$ cat src/rtl/flow_rate_meter_pkg.sv
// Shared types and helpers for flow_rate_meter: beat byte width, skid occupancy
// encoding and saturating counter addition.
package flow_rate_meter_pkg;

    typedef enum logic [1:0] {
        EMPTY = 2'd0,
        ONE   = 2'd1,
        TWO   = 2'd2
    } skid_state_t;

    function automatic int beat_bytes(input int data_width);
        return data_width / 8;
    endfunction

    // Adds two values and clamps the result to the all-ones value of a width-bit counter.
    function automatic logic [63:0] sat_add(input logic [63:0] a, input logic [63:0] b,
                                            input int width);
        logic [64:0] sum;
        logic [64:0] lim;
        sum = {1'b0, a} + {1'b0, b};
        lim = (65'd1 << width) - 65'd1;
        return (sum > lim) ? lim[63:0] : sum[63:0];
    endfunction

endpackage

$ cat src/rtl/axis_skid_buf.sv
// Two-entry skid register slice: one cycle of latency, full throughput, registered
// ready that drops only while both entries hold a beat.
module axis_skid_buf #(
    parameter int C_PAYLOAD_WIDTH = 8
) (
    input  logic                       clk,
    input  logic                       rst,
    input  logic                       s_valid,
    input  logic [C_PAYLOAD_WIDTH-1:0] s_payload,
    output logic                       s_ready,
    output logic                       m_valid,
    output logic [C_PAYLOAD_WIDTH-1:0] m_payload,
    input  logic                       m_ready
);
    import flow_rate_meter_pkg::*;

    skid_state_t                state;
    skid_state_t                state_next;
    logic [C_PAYLOAD_WIDTH-1:0] skid_payload;
    logic                       in_hs;
    logic                       out_hs;
    logic                       load_out_from_in;
    logic                       load_out_from_skid;
    logic                       load_skid;

    assign m_valid = (state != EMPTY);
    assign in_hs   = s_valid && s_ready;
    assign out_hs  = m_valid && m_ready;

    always_ff @(posedge clk or posedge rst) begin
        if (rst) state <= EMPTY;
        else     state <= state_next;
    end

    always_comb begin
        state_next = state;
        unique case (state)
            EMPTY:   if (in_hs) state_next = ONE;
            ONE: begin
                if (in_hs && !out_hs)      state_next = TWO;
                else if (!in_hs && out_hs) state_next = EMPTY;
            end
            TWO:     if (out_hs) state_next = ONE;
            default: state_next = EMPTY;
        endcase
    end

    // The output register always holds the oldest beat; the skid entry only fills
    // when a beat arrives while the output is stalled.
    always_comb begin
        load_out_from_in   = 1'b0;
        load_out_from_skid = 1'b0;
        load_skid          = 1'b0;
        unique case (state)
            EMPTY: load_out_from_in = in_hs;
            ONE: begin
                load_out_from_in = in_hs && out_hs;
                load_skid        = in_hs && !out_hs;
            end
            TWO:     load_out_from_skid = out_hs;
            default: ;
        endcase
    end

    always_ff @(posedge clk or posedge rst) begin
        if (rst) begin
            s_ready      <= 1'b0;
            m_payload    <= '0;
            skid_payload <= '0;
        end else begin
            s_ready <= (state_next != TWO);
            if (load_out_from_in)        m_payload <= s_payload;
            else if (load_out_from_skid) m_payload <= skid_payload;
            if (load_skid) skid_payload <= s_payload;
        end
    end

endmodule

$ cat src/rtl/flow_rate_meter.sv
// AXI-Stream pass-through that measures bytes and packets per fixed window.
// Define FLOW_RATE_METER_MAXLEN_EN to also report the longest packet per window.
module flow_rate_meter #(
    parameter int C_DATA_WIDTH    = 64,
    parameter int C_MTY_WIDTH     = 3,
    parameter int C_CNT_WIDTH     = 32,
    parameter int C_WINDOW_CYCLES = 1000
) (
    input  logic                    aclk,
    input  logic                    areset,
    input  logic                    s_axis_tvalid,
    input  logic [C_DATA_WIDTH-1:0] s_axis_tdata,
    input  logic                    s_axis_tlast,
    input  logic [C_MTY_WIDTH-1:0]  s_axis_tuser_mty,
    output logic                    s_axis_tready,
    output logic                    m_axis_tvalid,
    output logic [C_DATA_WIDTH-1:0] m_axis_tdata,
    output logic                    m_axis_tlast,
    output logic [C_MTY_WIDTH-1:0]  m_axis_tuser_mty,
    input  logic                    m_axis_tready,
    output logic [C_CNT_WIDTH-1:0]  rate_bytes,
    output logic [C_CNT_WIDTH-1:0]  rate_pkts,
    output logic                    rate_update,
    output logic [C_CNT_WIDTH-1:0]  max_pkt_bytes
);
    import flow_rate_meter_pkg::*;

    localparam int C_BEAT_BYTES    = beat_bytes(C_DATA_WIDTH);
    localparam int C_PAYLOAD_WIDTH = C_DATA_WIDTH + 1 + C_MTY_WIDTH;
    localparam int C_WIN_WIDTH     = (C_WINDOW_CYCLES > 1) ? $clog2(C_WINDOW_CYCLES) : 1;
    localparam logic [C_WIN_WIDTH-1:0] C_WIN_LAST = C_WIN_WIDTH'(C_WINDOW_CYCLES - 1);

    logic [C_PAYLOAD_WIDTH-1:0] m_payload;
    logic                       beat_hs;
    logic                       last_hs;
    logic                       win_wrap;
    logic [C_WIN_WIDTH-1:0]     win_cnt;
    logic [C_CNT_WIDTH-1:0]     acc_bytes;
    logic [C_CNT_WIDTH-1:0]     acc_pkts;
    logic [C_CNT_WIDTH-1:0]     bytes_sum;
    logic [C_CNT_WIDTH-1:0]     pkts_sum;
    logic [63:0]                beat_add;

    axis_skid_buf #(
        .C_PAYLOAD_WIDTH(C_PAYLOAD_WIDTH)
    ) u_skid (
        .clk      (aclk),
        .rst      (areset),
        .s_valid  (s_axis_tvalid),
        .s_payload({s_axis_tdata, s_axis_tlast, s_axis_tuser_mty}),
        .s_ready  (s_axis_tready),
        .m_valid  (m_axis_tvalid),
        .m_payload(m_payload),
        .m_ready  (m_axis_tready)
    );

    assign {m_axis_tdata, m_axis_tlast, m_axis_tuser_mty} = m_payload;

    assign beat_hs  = m_axis_tvalid && m_axis_tready;
    assign last_hs  = beat_hs && m_axis_tlast;
    assign win_wrap = (win_cnt == C_WIN_LAST);

    // An over-range empty count on a last beat still carries one real byte.
    always_comb begin
        beat_add = '0;
        if (beat_hs) begin
            if (!m_axis_tlast)
                beat_add = 64'(C_BEAT_BYTES);
            else if (64'(m_axis_tuser_mty) >= 64'(C_BEAT_BYTES))
                beat_add = 64'd1;
            else
                beat_add = 64'(C_BEAT_BYTES) - 64'(m_axis_tuser_mty);
        end
    end

    assign bytes_sum = C_CNT_WIDTH'(sat_add(64'(acc_bytes), beat_add, C_CNT_WIDTH));
    assign pkts_sum  = C_CNT_WIDTH'(sat_add(64'(acc_pkts), 64'(last_hs), C_CNT_WIDTH));

    // The wrap cycle's beat closes into the reported totals, so the accumulators restart at zero.
    always_ff @(posedge aclk or posedge areset) begin
        if (areset) begin
            win_cnt     <= '0;
            acc_bytes   <= '0;
            acc_pkts    <= '0;
            rate_bytes  <= '0;
            rate_pkts   <= '0;
            rate_update <= 1'b0;
        end else begin
            rate_update <= win_wrap;
            if (win_wrap) begin
                win_cnt    <= '0;
                acc_bytes  <= '0;
                acc_pkts   <= '0;
                rate_bytes <= bytes_sum;
                rate_pkts  <= pkts_sum;
            end else begin
                win_cnt   <= win_cnt + 1'b1;
                acc_bytes <= bytes_sum;
                acc_pkts  <= pkts_sum;
            end
        end
    end

`ifdef FLOW_RATE_METER_MAXLEN_EN
    logic [C_CNT_WIDTH-1:0] pkt_bytes;
    logic [C_CNT_WIDTH-1:0] pkt_len;
    logic [C_CNT_WIDTH-1:0] win_max;
    logic [C_CNT_WIDTH-1:0] win_max_next;
    logic [C_CNT_WIDTH-1:0] max_reg;

    assign pkt_len      = C_CNT_WIDTH'(sat_add(64'(pkt_bytes), beat_add, C_CNT_WIDTH));
    assign win_max_next = (last_hs && (pkt_len > win_max)) ? pkt_len : win_max;

    always_ff @(posedge aclk or posedge areset) begin
        if (areset) begin
            pkt_bytes <= '0;
            win_max   <= '0;
            max_reg   <= '0;
        end else begin
            pkt_bytes <= last_hs ? '0 : pkt_len;
            if (win_wrap) begin
                max_reg <= win_max_next;
                win_max <= '0;
            end else begin
                win_max <= win_max_next;
            end
        end
    end

    assign max_pkt_bytes = max_reg;
`else
    assign max_pkt_bytes = '0;
`endif

endmodule

$ cat config.mk
export PLATFORM = ihp-sg13g2
export DESIGN_NAME = flow_rate_meter
export DESIGN_NICKNAME = d
export VERILOG_FILES = /design/src/rtl/flow_rate_meter_pkg.sv /design/src/rtl/axis_skid_buf.sv /design/src/rtl/flow_rate_meter.sv
export SDC_FILE = /design/constraint.sdc
export NUM_CORES = 1
export LEC_CHECK = 0
export BUFFER_PORTS_ARGS = -buffer_cell sg13g2_buf_2
export CAP_MARGIN = 20
export CORE_MARGIN = 18
export CORE_UTILIZATION = 45
export CTS_CLUSTER_SIZE = 8
export DETAILED_ROUTE_END_ITERATION = 8
export HOLD_SLACK_MARGIN = 0.06
export PLACE_DENSITY = 0.7
export SETUP_SLACK_MARGIN = 0.5
export SLEW_MARGIN = 20
export SYNTH_ARGS = -nofsm -noshare
export SYNTH_HDL_FRONTEND = slang
export SYNTH_SLANG_ARGS = --single-unit
$ cat constraint.sdc
create_clock -name aclk -period 6.2 [get_ports aclk]
set_input_delay 0.93 -clock aclk [delete_from_list [all_inputs] [get_ports aclk]]
set_output_delay 0.93 -clock aclk [all_outputs]
set_load 0.1 [all_outputs]
==> metrics.cfg, run 1 <==
[run_status]
status = complete, no violations

[clocking]
clock_path_buffers = 3
cts_tree = built
cts.htree.levels = 3
clk_pin_slew_ns = 0.03
clkSinkCount = 278
numCtsBuffers = 44
cts_root_buffer = buf_8
cts_resized = 0
cts_setup_buffers = 0
postCtsHoldBufs = 0
clk_latency_ns = 0.30

[final_layout]
multi_input_area_mm2 = 0.00805
final_cell_mix = dfrbpq_1 (278), buf_2 (206), buf_1 (133)
register_area_mm2 = 0.0136
num_antenna_cells = 0
fillCellCount = 2702
layout.nets = 1596
syn_to_final_growth_pct = 18.2
final_common_cell = dfrbpq_1
drive_gt1_share_pct = 18.1

[hold_path]
min_path_type = reg -> reg
holdCritStartpoint = rate_pkts[11]$_DFFE_PP0P_
min_delay_worst_endpoint = rate_pkts[11]$_DFFE_PP0P_
whs_path_depth = 2

[route]
wl_per_cell_um = 28.4
num_vias = 9205
vias_per_cell = 6.02
first_iter_violations = 377
dr.pass1.iters = 4
finalWirelength_mm = 43.3
routed-wl-metal3_mm = 20.2
metal2_length_mm = 22.7
wl_metal4_um = 454
drc = 0
ant_nets = 0

[power]
power_frac_seq_pct = 51.0
leakagePower_nw = 1630
combPwrFrac_pct = 24.6
net-switching-power_w = 0.00185
power.density_mw_per_mm2 = 236
p_int_w = 0.00451
ir_drop_v = 0.00447
clockPowerShare_pct = 24.5
switching_share_pct = 29.1

[sta]
worst_slew_pin_slew_ns = 0.404
post-route-period-util_pct = 39.3
fin_ws_ns = 3.76
setup_viol = 0
timing.slew.headroom_pct = 83.9
slew_viol_final = 0
period_needed_ns = 2.44
setup_tns_ns = 0
fanout_violations = 0
timing.fmax_mhz = 411
hold_violations = 0
fin_skew_ns = 0.00888
rsz0062_at_grt = no

[yosys]
synthDistinctLibCells = 35
syn_area_mm2 = 0.0228
yosysWarnings = 1
synth_cells = 1222
syn_avg_cell_area_um2 = 18.7
ys_ff_latch = 278
yosysSeqAreaShare_pct = 59.6

[setup_path]
critPathLaunchType = primary input
path_class = in -> reg
arrival_ns = 2.60
r2r_cells = 10
r2r-end = rate_pkts[18]$_DFFE_PP0P_
r2r_slack_ns = 4.19
worst-path-max-fanout = 8
cp.required_ns = 6.36
end_kind = flop
reg2reg_from = win_cnt[0]$_DFF_PP0_

[flow_run]
maxCapViolCount = 0

[global_route]
grt_first_pass_wirelength_mm = 67.7
grt_pass1_vias = 9804
grt_max_degree = 9
grt_antenna_before_repair = 0
gr-total-overflow = 0
grtUsageTotal_pct = 8.20

[floorplanning]
tap_cells = 0
die_h_um = 261
die_w_um = 261
ios = 239
core_area_mm2 = 0.0501
initial_utilization_pct = 45.6
die_area_mm2 = 0.0683
rows = 59

[place]
hpwl_mm = 34.1
place.port_buffers = 206
dp_slack_ns = 3.43
gp_congestion = 0.607

## cells by family (layout without fill, tap and decap cells)
kind of cell / count (synthesis) / in the layout / share of synthesized area [%]
mux: 76 / 76 / 6.04
buf+inv: 152 / 427 / 5.06
other cells: 1 / 32 / 0.0318
compound gates: 266 / 266 / 10.9
xor+xnor: 45 / 45 / 2.86
simple gates: 404 / 404 / 15.5
flops: 278 / 278 / 59.6
## state kept, by name, indices dropped and copies added (netlist names)
signal / cells
rate_bytes: 32
acc_bytes: 32
rate_pkts: 32
acc_pkts: 32
u_skid.m_payload: 68
u_skid.state: 2
u_skid.s_ready: 1
rate_update: 1
win_cnt: 10
u_skid.skid_payload: 68
## worst max-delay path, cell delays in order
cell,delay (ns)
buf_2,0.08
o21ai_1,0.21
or2_1,0.16
a221oi_1,0.15
o21ai_1,0.27
nor4_2,0.32
buf_1,0.28
a21oi_1,0.10
o21ai_1,0.10
## stage by stage
stage          cell area, um2  instances  hold WS (ns)  power (W)  utilization (%)
6_report                27000       1528         0.280    0.00636             53.9
5_1_grt                 27000       1528         0.300    0.00658             53.9
4_1_cts                 27000       1528         0.283    0.00639             53.9
3_5_place_dp            24900       1478         0.275    0.00483             49.8
3_3_place_gp            24900       1478         0.268    0.00480             49.8
2_1_floorplan           23100       1253         0.257    0.00446                -
## cells in the mapped netlist
cell type	instances	area [um2]
a221oi_1	1	14.5
xor2_1	21	305
buf_8	1	23.6
and4_2	1	16.3
nand2b_1	20	181
nor2_2	8	87.1
nor3_2	1	16.3
nor4_2	4	87.1
a21oi_2	4	58.1
or4_1	4	58.1
inv_1	37	201
mux2_1	76	1380
buf_1	83	602
nand3_1	17	154
nand2_1	127	922
and2_1	84	762
or2_1	9	81.6
and3_1	9	114
and4_1	7	102
nand4_1	16	174
tielo	1	7.26
nor3_1	12	109
dfrbpq_1	278	13600
nor2b_1	4	36.3
xnor2_1	24	348
nor2_1	71	515
o21ai_1	116	1050
or3_1	4	50.8
buf_4	9	131
a21oi_1	121	1100
buf_2	21	191
nand3b_1	2	25.4
a22oi_1	24	260
inv_2	1	7.26
nor4_1	4	43.5
## layer usage
metal   global-route usage [%]  share of wire, %
Metal2                    19.7                52
Metal3                    13.7                47
Metal4                  0.0127               1.0
Metal5                       0            0.0046
## worst max path at each step
stage,startpoint,endpoint,slack (ns),cells past startpoint
final,m_axis_tready,rate_bytes[4]$_DFFE_PP0P_,3.76,9
after global routing,m_axis_tready,rate_bytes[4]$_DFFE_PP0P_,3.61,9
after CTS,m_axis_tready,rate_bytes[4]$_DFFE_PP0P_,3.76,9
after detailed placement,m_axis_tready,rate_bytes[4]$_DFFE_PP0P_,3.43,9
after global placement,m_axis_tready,rate_bytes[4]$_DFFE_PP0P_,3.49,9
after floorplan,areset,acc_bytes[0]$_DFF_PP0_,2.69,1
## power groups by stage
stage | Clock (W) | Combinational, W | Sequential, W
final | 0.00156 | 0.00156 | 0.00324
after detailed placement | 0 | 0.00157 | 0.00326
after floorplan | 0 | 0.000554 | 0.00391
after global placement | 0 | 0.00154 | 0.00325
after global routing | 0.00164 | 0.00166 | 0.00328
after CTS | 0.00158 | 0.00157 | 0.00324
## final cells by class
type / instances / area share [%]
Sequential cell: 278 / 50.5
Multi-Input combinational cell: 791 / 29.8
Timing Repair Buffer: 339 / 10.5
Clock buffer: 49 / 7.51
Tie cell: 32 / 0.861
Inverter: 38 / 0.780
Clock inverter: 1 / 0.0269
Power figures use the tool's default switching activity.
==> inputs of run 2 (changes only) <==
- ABC_AREA: default -> 1
- clock period: 6.2 -> 2 ns (I/O delays scaled with it)
==> run 2 against run 1 <==
Wire length up 8.6%. Setup slack lost 4.3 ns. Sequential power rose to 3.1 times the previous value. Total power rose to 3.2 times the previous value. First-iteration DRC count up 65%. Global-route usage grew 0.44 points. Register-to-register slack got worse by 4.8 ns. Combinational power rose to 3.4 times the previous value. Via count up 15%. Die area grew 0.48%. Clock power rose to 3.1 times the previous value. Largest power group unchanged. The flow now finishes with violations (negative setup slack).
==> metrics.cfg, run 2 <==
[setup_path]
end_kind = flop
cp.required_ns = 2.18  ; -4.18 ns
path_class = reg -> reg
critPathLaunchType = flop
arrival_ns = 2.77  ; +0.17 ns
worst-path-max-fanout = 3  ; -5

[power]
leakagePower_nw = 1500  ; -7.9%
ir_drop_v = 0.00939  ; +110%
combPwrFrac_pct = 26.2  ; +1.6 points
power.density_mw_per_mm2 = 669  ; +180%
switching_share_pct = 30.0  ; +0.91 points
clockPowerShare_pct = 24.3  ; -0.2 points
p_int_w = 0.0140  ; +210%
net-switching-power_w = 0.00601  ; +230%
p_total_w = 0.0201  ; +220%
power_frac_seq_pct = 49.6  ; -1.4 points

[floorplanning]
rows = 59  ; unchanged
die_w_um = 262  ; +0.24%
tap_cells = 0  ; unchanged
die_h_um = 262  ; +0.24%
core_area_mm2 = 0.0503  ; +0.43%
die_area_mm2 = 0.0686  ; +0.48%
ios = 239  ; unchanged
initial_utilization_pct = 45.6  ; +0.058 points

[clocking]
cts.htree.levels = 3  ; unchanged
clk_latency_ns = 0.30  ; about the same
clkSinkCount = 278  ; unchanged
postCtsHoldBufs = 0  ; unchanged
numCtsBuffers = 44  ; unchanged
clock_path_buffers = 3  ; unchanged
cts_root_buffer = buf_8
clk_pin_slew_ns = 0.03  ; about the same
cts_tree = built

[final_layout]
num_antenna_cells = 0  ; unchanged
final_common_cell = buf_1
register_area_mm2 = 0.0136  ; about the same
final_core_util_pct = 59.6  ; +5.7 points
reg_top3 = u_skid.m_payload (68), u_skid.skid_payload (68)
layout.nets = 1916  ; +20%
syn_to_final_growth_pct = 30.6
fillCellCount = 2565  ; -5.1%
final_cell_mix = buf_1 (275), dfrbpq_1 (272), buf_2 (265)
drive_gt1_share_pct = 27.9  ; +9.8 points
multi_input_area_mm2 = 0.00810  ; +0.56%

[route]
dr.pass1.iters = 5  ; +1
drc = 0  ; unchanged
num_vias = 10600  ; +15%
routed-wl-metal3_mm = 19.2  ; -4.9%
finalWirelength_mm = 47.1  ; +8.6%
wl_per_cell_um = 25.5  ; -10%
vias_per_cell = 5.72  ; -5.1%
metal2_length_mm = 26.9  ; +18%
ant_nets = 0  ; unchanged
first_iter_violations = 621  ; +65%
wl_metal4_mm = 1.02  ; +130%

[sta]
slew_viol_final = 0  ; unchanged
period_needed_ns = 2.59
fin_ws_ns = -0.586  ; -4.35 ns
hold_violations = 0  ; unchanged
timing.slew.headroom_pct = 89.5  ; +5.6 points
setup_viol = 128  ; +128
fanout_violations = 0  ; unchanged
rsz0062_at_grt = yes
post-route-period-util_pct = 129
timing.fmax_mhz = 387
worst_slew_pin_slew_ns = 0.264  ; -0.140 ns
fin_skew_ns = 0.00695  ; -0.00193 ns

[yosys]
ys_ff_latch = 278  ; unchanged
synth_top_cell_area_share_pct = 59.3  ; -0.33 points
ys.flop_type = dfrbpq_1
ys_top_cells_by_count = dfrbpq_1 (278), a21oi_1 (190), nand2_1 (128)
yosysWarnings = 1  ; unchanged
synth_cells = 1303  ; +6.6%
syn_avg_cell_area_um2 = 17.6  ; -5.7%
yosysSeqAreaShare_pct = 59.3  ; -0.33 points
yosysTopAreaCell = dfrbpq_1
syn_area_mm2 = 0.0230  ; +0.56%
synth_most_common_cell = dfrbpq_1
synthDistinctLibCells = 31  ; -11%
netlist_top_cells_area = dfrbpq_1 (59%), a21oi_1 (7.5%), a21o_1 (4.6%), nand2_1 (4.0%), o21ai_1 (3.8%)

[place]
place.port_buffers = 206  ; unchanged
gp_congestion = 0.506  ; -17%
hpwl_mm = 34.6  ; +1.4%
dp_slack_ns = -0.676  ; -4.11 ns

[global_route]
grt_pass1_vias = 10800  ; +9.8%
grt_first_pass_wirelength_mm = 71.9  ; +6.2%
grt_max_degree = 9  ; unchanged
gr-total-overflow = 0  ; unchanged
grt_antenna_before_repair = 0  ; unchanged
grtUsageTotal_pct = 8.64  ; +0.44 points

[flow_run]
maxCapViolCount = 0  ; unchanged

[run_status]
violations = negative setup slack
status = finished, violations left

[hold_path]
min_path_type = in -> reg

-- run 2: cell count changes in the layout (fill, tap and decap cells not counted), sizes merged, moves of 9 or more --
cell and change:
xor2 -13, or2 -9, o21ai -20, buf +235, nand2b -9, a21oi +88, nor2b +36, inv +89
a21o +83, a22oi -24, and2 -68, mux2 -62, nand3 +11
-- run 2: layer usage --
metal | GRT usage, % | part of all wire [%]
Metal5 | 0 | 0
Metal4 | 0.189 | 2.2
Metal3 | 12.9 | 41
Metal2 | 22.6 | 57
-- run 2: worst paths after layout --
path	start	to	slack (ns)	cells after the start
worst max-delay path	u_skid.state[1]$_DFF_PP0_	rate_bytes[22]$_DFFE_PP0P_	-0.59	26
worst min-delay path	s_axis_tdata[11]	u_skid.skid_payload[15]$_DFFE_PP0P_	0.19	3
worst max register to register	u_skid.state[1]$_DFF_PP0_	rate_bytes[22]$_DFFE_PP0P_	-0.59	26
worst min register to register	win_cnt[0]$_DFF_PP0_	win_cnt[0]$_DFF_PP0_	0.27	1
max in group asynchronous	areset	u_skid.m_payload[50]$_DFFE_PP0P_	1.10	5
min in group asynchronous	areset	u_skid.skid_payload[7]$_DFFE_PP0P_	0.24	2
-- run 2: critical path, cell delays in order (launching register included) --
cell and delay, ns:
dfrbpq_2 0.19, nor2_2 0.04, nor3_2 0.12, buf_2 0.12, nand3_1 0.09, buf_1 0.09
o21ai_1 0.14, nand2_2 0.07, nand2_2 0.04, nand2_2 0.05, nand2_2 0.04, nand4_1 0.15
nor3_2 0.15, nand4_1 0.12, buf_2 0.11, nor3_2 0.09, nand3_1 0.16, buf_1 0.10
buf_1 0.06, buf_1 0.06, buf_1 0.06, buf_1 0.07, buf_2 0.09, nand2_2 0.03
nand2_2 0.04, nor2b_2 0.09, a21oi_2 0.07
-- run 2: per-stage QoR --
stage / cell area [um2] / setup TNS (ns) / hold WS (ns) / cells
floorplan: 23400 / -70.74 / 0.246 / 1334
global placement: 26300 / -64.50 / 0.255 / 1688
detailed placement: 26300 / -72.83 / 0.262 / 1688
CTS: 29200 / -40.31 / 0.160 / 1816
global route: 30000 / -89.53 / 0.154 / 1848
finish: 30000 / -63.38 / 0.189 / 1848
-- run 2: logic make-up (layout without fill, tap and decap cells) --
| logic type | count (synthesis) | count (layout) | synth area share (%) |
|---|---|---|---|
| compound gates | 392 | 392 | 17.3 |
| xor+xnor | 37 | 37 | 2.34 |
| buf+inv | 237 | 751 | 6.94 |
| flops | 278 | 278 | 59.3 |
| mux | 14 | 14 | 1.11 |
| other cells | 1 | 32 | 0.0316 |
| simple gates | 344 | 344 | 12.9 |
-- run 2: area by class of cell --
type / count / share of cell area [%]
clock buffer: 49 / 6.76
clock inverter: 1 / 0.0242
inverter: 127 / 2.40
multi-input combinational: 787 / 27.0
sequential: 278 / 45.5
tie: 32 / 0.775
timing repair buffer: 574 / 17.6
-- run 2: timing repair --
action / 4_1_cts / 5_1_grt
endpoints found under the setup margin: 171 / 205
setup buffers: 78 / 32
gates resized for setup: 47 / 102
pin swaps: 20 / 40
-- run 2: power groups by stage --
stage	sequential, W	clock, W	combinational [W]
final	0.00994	0.00487	0.00525
after global routing	0.0101	0.00512	0.00558
after CTS	0.00994	0.00492	0.00520
after detailed placement	0.00999	0	0.00513
after global placement	0.00996	0	0.00505
after floorplan	0.0122	0	0.00163
==> inputs of run 3 (changes only) <==
--- a/config.mk
+++ b/config.mk
@@ -10,4 +10,6 @@
 export CAP_MARGIN = 20
+export CELL_PAD_IN_SITES_DETAIL_PLACEMENT = 0
+export CELL_PAD_IN_SITES_GLOBAL_PLACEMENT = 2
 export CORE_MARGIN = 18
-export CORE_UTILIZATION = 45
+export CORE_UTILIZATION = 34
 export CTS_CLUSTER_SIZE = 8
@@ -15,5 +17,4 @@
 export HOLD_SLACK_MARGIN = 0.06
-export PLACE_DENSITY = 0.7
+export PLACE_DENSITY = 0.77
 export SETUP_SLACK_MARGIN = 0.5
-export SLEW_MARGIN = 20
 export SYNTH_ARGS = -nofsm -noshare
==> constraint.sdc (replaced) <==
create_clock -name aclk -period 2 [get_ports aclk]
set_input_delay 0.4 -clock aclk [delete_from_list [all_inputs] [get_ports aclk]]
set_output_delay 0.4 -clock aclk [all_outputs]
set_load 0.1 [all_outputs]
==> run 3 against run 2 <==
The flow still finishes with violations (negative setup slack). Register-to-register slack barely moved. Sequential share of layout area fell by 0.76 points. Design area rose by 1.7%. Largest cell class unchanged. Highest routed layer unchanged.
==> metrics.cfg, run 3 (same netlist as run 2, synthesis figures left out) <==
[setup_path]
critPathLaunchType = flop
cp_slowest_cell = dfrbpq_1
max_stage_delay_ns = 0.19  ; about the same
critPathTopFamily = buffers and inverters
path_class = reg -> reg
cp.required_ns = 2.19  ; about the same
worst-path-max-fanout = 5  ; +2
arrival_ns = 2.76  ; about the same
worst-path-buf-inv = 24  ; +15
end_kind = flop
crit_path_frequent_cell = buf_1

[global_route]
grt_antenna_before_repair = 0  ; unchanged
grt_pass1_vias = 11300  ; +5.1%
grtUsageTotal_pct = 7.26  ; -1.4 points
grt_max_degree = 9  ; unchanged
grt_first_pass_wirelength_mm = 77.1  ; +7.2%
gr-total-overflow = 0  ; unchanged

[final_layout]
finalNonFillerCells = 1900  ; +2.8%
final_common_cell = buf_1
reg_top3 = u_skid.m_payload (68), u_skid.skid_payload (68)
layout.nets = 1968  ; +2.7%
syn_to_final_growth_pct = 32.8
final_cell_mix = buf_1 (310), buf_2 (281), dfrbpq_1 (273)
num_antenna_cells = 0  ; unchanged
final_core_util_pct = 45.8  ; -14 points
drive_gt1_share_pct = 28.1  ; +0.18 points
stdcell_area_mm2 = 0.0305  ; +1.7%

[floorplanning]
tap_cells = 0  ; unchanged
die_h_um = 296  ; +13%
core_area_mm2 = 0.0666  ; +32%
die_area_mm2 = 0.0875  ; +28%
ios = 239  ; unchanged
die_w_um = 296  ; +13%
rows = 68  ; +15%
initial_utilization_pct = 34.5  ; -11 points

[run_status]
violations = negative setup slack
status = finished, violations left

[place]
place.port_buffers = 206  ; unchanged
placedCellCount = 1693  ; +0.30%
gp_congestion = 0.503  ; -0.61%
dpl_cell_area_mm2 = 0.0264  ; +0.30%
hpwl_mm = 36.5  ; +5.7%

[power]
combPwrFrac_pct = 26.4  ; +0.2 points
net-switching-power_w = 0.00608  ; +1.1%
p_int_w = 0.0141  ; +0.59%
power_frac_seq_pct = 49.2  ; -0.4 points
power.density_mw_per_mm2 = 663  ; -0.94%
switching_share_pct = 30.1  ; +0.098 points
clockPowerShare_pct = 24.4  ; about the same
ir_drop_v = 0.0124  ; +32%
leakagePower_nw = 2460  ; +64%

[sta]
fin_ws_ns = -0.572  ; +0.0133 ns
hold_violations = 0  ; unchanged
worst_slew_pin_slew_ns = 0.266  ; +0.00284 ns
timing.fmax_mhz = 389  ; +0.52%
post-route-period-util_pct = 129  ; -0.66 points
hold_slack_ns = 0.265  ; +0.0754 ns
slew_viol_final = 0  ; unchanged
timing.slew.headroom_pct = 89.4  ; -0.11 points
fanout_violations = 0  ; unchanged
fin_skew_ns = 0.00534  ; -0.00161 ns
rsz0062_at_grt = yes
setup_viol = 128  ; unchanged
period_needed_ns = 2.57  ; -0.0133 ns

[clocking]
clk_latency_ns = 0.31  ; about the same
clock_path_buffers = 3  ; unchanged
clkSinkCount = 278  ; unchanged
cts.htree.levels = 3  ; unchanged
postCtsHoldBufs = 0  ; unchanged
numCtsBuffers = 44  ; unchanged
cts_root_buffer = buf_8
clk_pin_slew_ns = 0.03  ; about the same
cts_tree = built

[flow_run]
maxCapViolCount = 0  ; unchanged

[route]
wl_metal4_um = 689  ; -33%
wl_per_cell_um = 26.3  ; +3.1%
metal2_length_mm = 28.0  ; +4.1%
finalWirelength_mm = 49.9  ; +6.0%
first_iter_violations = 483  ; -22%
num_vias = 10500  ; -0.94%
drc = 0  ; unchanged
routed-wl-metal3_mm = 21.2  ; +11%
vias_per_cell = 5.51  ; -3.6%
dr.pass1.iters = 4  ; -1
ant_nets = 0  ; unchanged

[hold_path]
min_path_type = reg -> reg

## run 3: layout make-up
class | instances | area, um2
Sequential cell | 278 | 13600
Clock inverter | 1 | 7.26
Inverter | 127 | 729
Timing Repair Buffer | 626 | 5750
Fill cell | 3995 | 36100
Tie cell | 32 | 232
Clock buffer | 49 | 2030
Multi-Input combinational cell | 787 | 8110
## run 3: worst register-to-register path: cells and delay by family, from the launching register on
kind	cells	stage delay, ns
mux	1	0.12
simple gates	6	0.36
compound gates	1	0.13
buf+inv	24	1.62
flops	1	0.19
## run 3: stage by stage
stage / total power (W) / TNS, ns / setup WS, ns
after detailed placement: 0.0152 / -88.50 / -0.766
after CTS: 0.0203 / -37.99 / -0.345
final: 0.0202 / -49.01 / -0.572
after global routing: 0.0210 / -79.93 / -0.721
after floorplan: 0.0138 / -72.23 / -0.668
after global placement: 0.0151 / -83.13 / -0.721
## run 3: worst paths after layout
check	startpoint	end	slack (ns)	cells after the start
max	u_skid.state[1]$_DFF_PP0_	rate_pkts[3]$_DFFE_PP0P_	-0.57	32
min	win_cnt[0]$_DFF_PP0_	win_cnt[0]$_DFF_PP0_	0.26	1
max reg2reg	u_skid.state[1]$_DFF_PP0_	rate_pkts[3]$_DFFE_PP0P_	-0.57	32
min reg2reg	win_cnt[0]$_DFF_PP0_	win_cnt[0]$_DFF_PP0_	0.26	1
max in group asynchronous	areset	acc_pkts[23]$_DFF_PP0_	0.98	5
min in group asynchronous	areset	acc_bytes[27]$_DFF_PP0_	0.44	3
## run 3: power by group through the flow
stage	logic [W]	registers (W)	clock network [W]
after CTS	0.00533	0.00995	0.00500
final	0.00534	0.00994	0.00493
after floorplan	0.00163	0.0122	0
after global placement	0.00513	0.00997	0
after global routing	0.00569	0.0101	0.00523
after detailed placement	0.00517	0.0100	0
## run 3: routing by layer
layer / part of all wire (%) / global-route usage [%]
Metal5: 0 / 0
Metal4: 1.4 / 0.0875
Metal3: 43 / 11.4
Metal2: 56 / 18.3
## run 3: what timing repair did
item | 4_1_cts | 5_1_grt
gates resized for setup | 39 | 121
pin swaps | 13 | 25
setup buffers | 140 | 17
gates cloned | 0 | 0
endpoints found under the hold margin | 0 | 0
setup endpoints to repair | 197 | 182
